`config.mk`:
```
export PLATFORM = ihp-sg13g2
export DESIGN_NAME = serial_subtractor_flat
export DESIGN_NICKNAME = d
export VERILOG_FILES = /design/src/rtl/serial_arith_pkg.sv /design/src/rtl/serial_subtractor_if.sv /design/src/rtl/serial_bit_cell.sv /design/src/rtl/serial_subtractor.sv /design/src/flat_wrapper.sv
export SDC_FILE = /design/constraint.sdc
export NUM_CORES = 1
export LEC_CHECK = 0
export BUFFER_PORTS_ARGS = -buffer_cell sg13g2_buf_2
export CORE_ASPECT_RATIO = 0.8
export CORE_MARGIN = 35
export CORE_UTILIZATION = 50
export CTS_CLUSTER_DIAMETER = 120
export DETAILED_ROUTE_END_ITERATION = 16
export PLACE_DENSITY = 0.73
export SLEW_MARGIN = 10
export SYNTH_ARGS = -nofsm -noshare
export SYNTH_HDL_FRONTEND = slang
export SYNTH_HIERARCHICAL = 1
export SYNTH_SLANG_ARGS = --single-unit
```
`constraint.sdc`:
```
create_clock -name clk -period 1.2 [get_ports clk]
set_clock_uncertainty 0.1 [all_clocks]
set_input_delay 0.12 -clock clk [delete_from_list [all_inputs] [get_ports clk]]
set_output_delay 0.12 -clock clk [all_outputs]
set_load 0.05 [all_outputs]
```
`src/rtl/serial_arith_pkg.sv`:
```
// serial_arith_pkg: shared FSM state type, mode codes and default width for the serial arithmetic blocks.
// Rev 1.0
`default_nettype none

package serial_arith_pkg;

  typedef enum logic [1:0] {
    IDLE  = 2'd0,
    SHIFT = 2'd1,
    DONE  = 2'd2
  } state_e;

  localparam logic MODE_SUB = 1'b0;
  localparam logic MODE_ADD = 1'b1;

  localparam int DEFAULT_WIDTH = 8;

endpackage

`default_nettype wire

```
`src/rtl/serial_subtractor_if.sv`:
```
// serial_subtractor_if: start/busy/done handshake plus operand and result bus. Rev 1.0
// With SERIAL_SUB_ADD_MODE_EN the controller also drives a mode bit.
`default_nettype none

interface serial_subtractor_if
  import serial_arith_pkg::*;
#(
  parameter int WIDTH = DEFAULT_WIDTH
) ();

  logic             start;
  logic [WIDTH-1:0] a;
  logic [WIDTH-1:0] b;
`ifdef SERIAL_SUB_ADD_MODE_EN
  logic             mode;
`endif
  logic             busy;
  logic             done;
  logic [WIDTH-1:0] diff;
  logic             borrow_out;

`ifdef SERIAL_SUB_ADD_MODE_EN
  modport master (output start, a, b, mode, input busy, done, diff, borrow_out);
  modport slave  (input start, a, b, mode, output busy, done, diff, borrow_out);
`else
  modport master (output start, a, b, input busy, done, diff, borrow_out);
  modport slave  (input start, a, b, output busy, done, diff, borrow_out);
`endif

endinterface

`default_nettype wire

```
`src/rtl/serial_bit_cell.sv`:
```
// serial_bit_cell: one-bit full subtractor, or full adder when mode is MODE_ADD. Rev 1.0
`default_nettype none

module serial_bit_cell
  import serial_arith_pkg::*;
(
  input  logic a_bit_i,
  input  logic b_bit_i,
  input  logic bin_i,
  input  logic mode_i,
  output logic d_o,
  output logic bout_o
);

  logic axb;

  assign axb = a_bit_i ^ b_bit_i;
  assign d_o = axb ^ bin_i;

  always_comb begin
    bout_o = 1'b0;
    if (mode_i == MODE_ADD) begin
      bout_o = (a_bit_i & b_bit_i) | (bin_i & axb);
    end else begin
      bout_o = (~a_bit_i & b_bit_i) | (~axb & bin_i);
    end
  end

endmodule

`default_nettype wire

```
`src/rtl/serial_subtractor.sv`:
```
// serial_subtractor: bit-serial LSB-first a - b over WIDTH cycles, start/busy/done handshake. Rev 1.0
// Optional SERIAL_SUB_ADD_MODE_EN: latched mode bit selects addition (borrow_out carries the carry-out).
`default_nettype none

module serial_subtractor
  import serial_arith_pkg::*;
#(
  parameter int WIDTH = DEFAULT_WIDTH
) (
  input  logic                clk,
  input  logic                rst_n,
  serial_subtractor_if.slave  bus
);

  localparam int CNT_W = $clog2(WIDTH + 1);

  state_e             state_q, state_d;
  logic [WIDTH-1:0]   a_q, a_d;
  logic [WIDTH-1:0]   b_q, b_d;
  logic [WIDTH-1:0]   res_q, res_d;
  logic [WIDTH-1:0]   diff_q, diff_d;
  logic               bor_q, bor_d;
  logic               borrow_q, borrow_d;
  logic [CNT_W-1:0]   cnt_q, cnt_d;

  logic               cell_mode;
  logic               cell_d;
  logic               cell_bout;
  logic [WIDTH-1:0]   res_next;

`ifdef SERIAL_SUB_ADD_MODE_EN
  logic mode_q;

  always_ff @(posedge clk or negedge rst_n) begin
    if (!rst_n) begin
      mode_q <= MODE_SUB;
    end else if (state_q == IDLE && bus.start) begin
      mode_q <= bus.mode;
    end
  end

  assign cell_mode = mode_q;
`else
  assign cell_mode = MODE_SUB;
`endif

  serial_bit_cell u_cell (
    .a_bit_i (a_q[0]),
    .b_bit_i (b_q[0]),
    .bin_i   (bor_q),
    .mode_i  (cell_mode),
    .d_o     (cell_d),
    .bout_o  (cell_bout)
  );

  // Result fills from the MSB so after WIDTH shifts bit 0 sits at position 0.
  assign res_next = {cell_d, res_q[WIDTH-1:1]};

  always_comb begin
    state_d  = state_q;
    a_d      = a_q;
    b_d      = b_q;
    res_d    = res_q;
    diff_d   = diff_q;
    bor_d    = bor_q;
    borrow_d = borrow_q;
    cnt_d    = cnt_q;
    case (state_q)
      IDLE: begin
        if (bus.start) begin
          a_d     = bus.a;
          b_d     = bus.b;
          res_d   = '0;
          bor_d   = 1'b0;
          cnt_d   = '0;
          state_d = SHIFT;
        end
      end
      SHIFT: begin
        a_d   = a_q >> 1;
        b_d   = b_q >> 1;
        res_d = res_next;
        bor_d = cell_bout;
        cnt_d = cnt_q + CNT_W'(1);
        if (cnt_q == CNT_W'(WIDTH - 1)) begin
          diff_d   = res_next;
          borrow_d = cell_bout;
          state_d  = DONE;
        end
      end
      DONE: begin
        state_d = IDLE;
      end
      default: begin
        state_d = IDLE;
      end
    endcase
  end

  always_ff @(posedge clk or negedge rst_n) begin
    if (!rst_n) begin
      state_q  <= IDLE;
      a_q      <= '0;
      b_q      <= '0;
      res_q    <= '0;
      diff_q   <= '0;
      bor_q    <= 1'b0;
      borrow_q <= 1'b0;
      cnt_q    <= '0;
    end else begin
      state_q  <= state_d;
      a_q      <= a_d;
      b_q      <= b_d;
      res_q    <= res_d;
      diff_q   <= diff_d;
      bor_q    <= bor_d;
      borrow_q <= borrow_d;
      cnt_q    <= cnt_d;
    end
  end

  assign bus.busy       = (state_q == SHIFT);
  assign bus.done       = (state_q == DONE);
  assign bus.diff       = diff_q;
  assign bus.borrow_out = borrow_q;

endmodule

`default_nettype wire

```
`src/flat_wrapper.sv`:
```
// flat-port wrapper written by rule: the top's interface ports become plain ports
module serial_subtractor_flat import serial_arith_pkg::*;
#(
  parameter int WIDTH = DEFAULT_WIDTH
)
  (clk, rst_n, bus_start, bus_a, bus_b, bus_busy, bus_done, bus_diff, bus_borrow_out);
  serial_subtractor_if #(.WIDTH(WIDTH)) bus_i ();
  input  logic clk;
  input  logic rst_n;
  input wire logic [$bits(bus_i.start)-1:0] bus_start;
  input wire logic [$bits(bus_i.a)-1:0] bus_a;
  input wire logic [$bits(bus_i.b)-1:0] bus_b;
  output wire logic [$bits(bus_i.busy)-1:0] bus_busy;
  output wire logic [$bits(bus_i.done)-1:0] bus_done;
  output wire logic [$bits(bus_i.diff)-1:0] bus_diff;
  output wire logic [$bits(bus_i.borrow_out)-1:0] bus_borrow_out;
  assign bus_i.start = bus_start;
  assign bus_i.a = bus_a;
  assign bus_i.b = bus_b;
  assign bus_busy = bus_i.busy;
  assign bus_done = bus_i.done;
  assign bus_diff = bus_i.diff;
  assign bus_borrow_out = bus_i.borrow_out;
  serial_subtractor #(.WIDTH(WIDTH)) u_core (.clk(clk), .rst_n(rst_n), .bus(bus_i));
endmodule
```
==> results of run 1 <==
layout by cell type, fill, tap and decap left out, types with 2 or more instances in the layout:
cell type	instances
o21ai_1	17
a21o_1	8
a22oi_1	7
nor2_1	3
nand2_1	3
buf_1	11
xnor2_1	3
or2_1	2
inv_1	4
and2_1	8
buf_4	10
mux2_1	30
nand3_1	2
nor2b_1	7
dfrbpq_1	38
buf_2	33
worst max-delay path, stage by stage (launching register included):
cell and delay [ns]:
dfrbpq_2 0.21, buf_2 0.10, buf_2 0.12, nor2b_1 0.12
buf_4 0.14
sequential cells by signal, summed over array words and instances (netlist names):
name                   flops
u_core/a_q                 8
u_core/b_q                 8
u_core/bus.diff            8
u_core/res_q               7
u_core/cnt_q               4
u_core/state_q             2
u_core/bor_q               1
u_core/bus.borrow_out      1
metrics by stage:
stage	cell area (um^2)	cells	setup WS [ns]	utilization, %
final	3710	197	0.0642	60.2
after global routing	3710	197	0.0135	60.2
after CTS	3710	197	0.0258	60.0
after detailed placement	3560	187	0.0897	57.6
after global placement	3560	187	0.169	57.6
after floorplan	3300	149	0.0823	-
cells by family (layout without fill, tap and decap cells):
family | count (synthesis) | in the layout
simple gates | 31 | 31
flops | 39 | 39
xor+xnor | 3 | 3
mux | 30 | 30
buf+inv | 12 | 60
compound gates | 33 | 33
other cells | 1 | 1
what timing repair did:
action	4_1_cts	5_1_grt
resized for setup	4	3
gates cloned	0	0
hold buffers	0	0
setup endpoints to repair	1	3
routing by layer:
layer	vias to the layer above	GRT usage [%]	part of all wire, %
Metal1	649	-	-
Metal2	565	9.33	57
Metal3	26	5.67	41
Metal4	2	0	1.5
Metal5	-	0	0.034
how the worst max path moves through the flow:
stage                      start                  to  cells after the start
6_report       u_core/state_q[1]            bus_done                      4
4_1_cts        u_core/state_q[0]            bus_done                      4
3_3_place_gp     u_core/cnt_q[0]  u_core/bus.diff[7]                      4
3_5_place_dp   u_core/state_q[1]  u_core/bus.diff[3]                      4
5_1_grt        u_core/state_q[1]            bus_done                      4
2_1_floorplan  u_core/state_q[1]            bus_done                      3
power by group:
group          internal (W)  switching (W)
Clock              0.000277       0.000282
Sequential          0.00250       0.000227
Combinational      0.000734       0.000721
Total               0.00351        0.00123
final cells by class:
class	count	area, um^2
Clock buffer	9	131
Clock inverter	1	5.44
Fill cell	314	2460
Inverter	4	23.6
Multi-Input combinational cell	97	1220
Sequential cell	39	1910
Tie cell	1	7.26
Timing Repair Buffer	46	417
==> metrics.yaml, run 1 <==
critical_path:
  r2r-end: "u_core/bus.diff[6]"
  reg2reg_slack_ns: 0.11
  cp.required_ns: 0.98
  r2r_cells: 4
  critPathKind: "flip-flop to output pin"
  crit_arrival_ns: 0.92
  endpoint_kind: "output pin"
  start_kind: "flip-flop"
  r2r-start: "u_core/cnt_q[0]"
  cp_max_fo: 6
routing:
  vias_per_cell: 6.30
  drt_iter0_markers: 112
  ant_nets: 0
  wirelength_metal2_mm: 3.36
  metal4RoutedLength_um: 87
  wl_mm: 5.88
  num_vias: 1242
  post_drt_wl_per_cell_um: 29.8
  route.detailed.drc: 0
  firstDrtPassIters: 4
  routed-wl-metal3_mm: 2.42
timing:
  finalHoldViolCount: 0
  hold_ws_ns: 0.0161
  tns_ns: 0
  setup_violations: 0
  tightest_slew_ns: 0.228
  rsz0062_at_grt: "false"
  fmax_ghz: 0.880
  relSlewSlack_pct: 90.9
  layout_min_cycle_time_ns: 1.14
  fin_crit_sh_pct: 94.6
  fanout_violations: 0
  drv_slew: 0
synthesis:
  yosysSeqAreaShare_pct: 58.0
  syn_area_um2: 3300
  syn_nets: 168
  synth_comb_area_leader: "multiplexers"
  synth-seq-cells: 39
  synth_cell_types: 25
  synthTopCellsByArea: "dfrbpq_1, mux2_1, o21ai_1"
  synth_xor_area_share_pct: 1.32
  yosysTopAreaCell: "dfrbpq_1"
  synthCells: 149
  yosys.area_share.simple_pct: 8.59
  yosysMostFrequentCell: "dfrbpq_1"
  synthMuxAreaShare_pct: 16.5
  netlist_top_cells_count: "dfrbpq_1, mux2_1, o21ai_1"
  synth_top_area_share_pct: 58.0
  avgSynthCellArea_um2: 22.1
  ys.warnings.count: 5
  ys.flop_type: "dfrbpq_1"
  synth_compound_area_share_pct: 10.3
power_and_ir_drop:
  power.total_w: 0.00474
  cellPowerDensity_nw_per_um2: 1280
  leakagePower_nw: 177
  peakVddDrop_uv: 11000
place:
  numPortBuffers: 29
  gp_congestion: 0.478
  dp_hpwl_mm: 4.69
floorplanning:
  core-area_um2: 6170
  fp.dieW_um: 161
  ios: 30
  dieHeight_um: 143
  start_util_pct: 53.4
  tap-cell-count: 0
  rows: 18
  fp.dieArea_um2: 22900
final_layout:
  final_nets: 217
  antenna-diode-count: 0
  drive_above_1_share_pct: 24.9
  area_delta_synth_final_pct: 12.7
clock_tree:
  cts_root_buffer: "buf_4"
  clock_sinks: 39
  clk_latency_ns: 0.22
  clk_pin_slew_ns: 0.04
  post_cts.repair.setup_buffers: 0
  htree_levels: 3
  cts_buffers: 9
  clk_path_buf_depth: 2
  cts_tree: "built"
run_status:
  outcome: "completed"
hold_path:
  hold_path.class: "input port to flip-flop"
  hp-start: "bus_b[7]"
  hold_end: "u_core/b_q[7]"
  holdPathStages: 3
global_route:
  antenna_found_initial: 0
  overflow: 0
  grt_max_degree: 9
  grt_pass1_vias: 1277
  grt_pass1_wl_mm: 9.01
  grt_usage_pct: 3.64
flow_run:
  cap_violations: 0
(Power assumes the default switching activity.)
==> run 2, diff against run 1 <==
Settings changed: BUFFER_PORTS_ARGS -buffer_cell sg13g2_buf_2 to default, DONT_BUFFER_PORTS from default to 1, PLACE_DENSITY 0.73 to 0.68.
Clock period 1.2 ns to 1.15 ns, I/O delays scaled along.
==> run 2 against run 1 <==
  * The run now ends with max-fanout violations unresolved
  * Via count is 3.6% lower
  * Wire length is 3.7% lower
  * Worst setup slack better by 0.014 ns
  * Design area is 0.39% higher
  * Global-route usage is 0.13 points lower
  * Utilization is 0.24 points higher
  * Worst hold slack worse by 0.0032 ns
  * First-iteration DRC count is 27% lower
  * Sequential cell count stayed put
  * Critical path type is now flip-flop to flip-flop
  * Largest cell class unchanged
  * Largest power group unchanged
  * Highest routed layer is now Metal4
==> metrics.yaml, run 2 (synthesized netlist as in run 1, its figures left out) <==
clock_tree:
  clk_path_buf_depth: 2  # unchanged
  htree_levels: 3  # unchanged
  cts_buffers: 9  # unchanged
  cts_root_buffer: "buf_4"
  clk_latency_ns: 0.22  # about the same
  clock_sinks: 39  # unchanged
  clk_pin_slew_ns: 0.04  # about the same
  cts_tree: "built"
timing:
  setup_violations: 0  # unchanged
  fanout_violations: 1  # +1
  finalHoldViolCount: 0  # unchanged
  relSlewSlack_pct: 90.1  # -0.87 points
  drv_slew: 0  # unchanged
  hold_ws_ns: 0.0129  # -0.00321 ns
  fin_crit_sh_pct: 93.2
  layout_min_cycle_time_ns: 1.07
  tightest_slew_ns: 0.249  # +0.0217 ns
  fmax_ghz: 0.933
run_status:
  outcome: "finished with violations"
  violations: "max-fanout violations"
flow_run:
  cap_violations: 0  # unchanged
hold_path:
  holdPathStages: 3  # unchanged
  hold_end: "u_core/b_q[7]"
  hold_path.class: "input port to flip-flop"
  hp-start: "bus_start"
critical_path:
  cp_max_fo: 8  # +2
  r2r-start: "u_core/state_q[0]"
  cp_top_family: "buffers and inverters"
  cp.required_ns: 1.16  # +0.18 ns
  cpPeakStageDelay_ns: 0.22  # about the same
  r2r-end: "u_core/state_q[0]"
  start_kind: "flip-flop"
  crit_buf_inv: 3  # unchanged
  reg2reg_slack_ns: 0.08  # -0.03 ns
  r2r_cells: 5  # +1
  critPathKind: "flip-flop to flip-flop"
  endpoint_kind: "flip-flop"
  path_cells: "buf_1 -> buf_2 -> inv_1 -> nor3_1 -> nor2_1"
  crit_arrival_ns: 1.08  # +0.16 ns
  critPathSlowestCell: "dfrbpq_1"
routing:
  drt_iter0_markers: 82  # -27%
  firstDrtPassIters: 4  # unchanged
  post_drt_wl_per_cell_um: 30.2  # +1.4%
  vias_per_cell: 6.40  # +1.5%
  route.detailed.drc: 0  # unchanged
  num_vias: 1197  # -3.6%
  ant_nets: 0  # unchanged
  wl_mm: 5.66  # -3.7%
floorplanning:
  core-area_um2: 6170  # unchanged
  fp.dieW_um: 161  # unchanged
  dieHeight_um: 143  # unchanged
  tap-cell-count: 0  # unchanged
  start_util_pct: 53.4  # unchanged
  ios: 30  # unchanged
  rows: 18  # unchanged
  fp.dieArea_um2: 22900  # unchanged
place:
  numPortBuffers: 0  # -100%
  gp_congestion: 0.473  # -1.0%
  placedCellCount: 164  # -12%
  dp_hpwl_mm: 4.18  # -11%
global_route:
  grt_pass1_wl_mm: 8.73  # -3.0%
  grt_usage_pct: 3.51  # -0.13 points
  grt_pass1_vias: 1285  # +0.63%
  antenna_found_initial: 0  # unchanged
  grt_max_degree: 40  # +31
  overflow: 0  # unchanged
final_layout:
  antenna-diode-count: 0  # unchanged
  drive_above_1_share_pct: 11.8  # -13 points
  final_nets: 207  # -4.6%
  final_cell_mix: "dfrbpq_1, mux2_1, buf_1, o21ai_1, dlygate4sd3_1"
  fin_cells: 187  # -5.1%
  layout_commonest_cell: "dfrbpq_1"
  area_delta_synth_final_pct: 13.1
power_and_ir_drop:
  peakVddDrop_uv: 5580  # -49%
  cellPowerDensity_nw_per_um2: 1310  # +3.0%
  leakagePower_nw: 177  # about the same
## run 2: cell count changes in the layout (fill, tap and decap cells not counted), sizes merged
cell         change
buf             -21
dlygate4sd3     +11
## run 2: area by class of cell
cell class / instances / area (um^2)
clock buffer: 9 / 131
tie: 1 / 7.26
timing repair buffer: 36 / 432
fill: 313 / 2440
clock inverter: 1 / 5.44
sequential: 39 / 1910
multi-input combinational: 97 / 1220
inverter: 4 / 23.6
## run 2: worst max-delay path by stage
stage                                 start                  to  cells past startpoint
after detailed placement  u_core/state_q[1]     u_core/res_q[2]                      6
after floorplan           u_core/state_q[1]            bus_done                      3
final                     u_core/state_q[0]   u_core/state_q[0]                      5
after global routing        u_core/cnt_q[1]  u_core/bus.diff[1]                      4
after CTS                 u_core/state_q[1]            bus_busy                      4
after global placement    u_core/state_q[1]     u_core/res_q[6]                      6
## run 2: timing repair
action | in CTS | in global routing
resized for setup | 5 | 5
hold endpoints to repair | 48 | 42
pin swaps | 0 | 1
setup endpoints to repair | 2 | 11
hold buffers | 7 | 5
setup buffers | 0 | 1
## run 2: per-layer routing
layer / global-route usage (%) / wire [um] / vias to the layer above
Metal3: 5.35 / 2390 / 19
Metal4: 0 / 85 / 0
Metal2: 9.16 / 3180 / 552
Metal1: - / - / 626
Metal5: 0 / 0 / -
## run 2: worst reg2reg max path: cells and delay by family, from the launching register on
family	cells	stage delay (ns)
buffers and inverters	3	0.43
DFF	1	0.22
and+or+nand+nor	2	0.20
## run 2: power breakdown
part           switching [W]  internal [W]  total, W
combinational       0.000664      0.000765   0.00143
sequential          0.000292       0.00261   0.00290
clock               0.000284      0.000289  0.000573
total                0.00124       0.00366   0.00490
## run 2: metrics by stage
step	utilization [%]	setup TNS (ns)	setup slack, ns	area [um^2]	power (W)
floorplan	-	0	0.0373	3300	0.00403
global placement	53.9	0	0.0690	3320	0.00421
detailed placement	53.9	0	0.0411	3320	0.00427
CTS	58.1	0	0.000671	3590	0.00489
global route	60.4	-0.00159	-0.00159	3730	0.00516
finish	60.4	0	0.0783	3730	0.00490
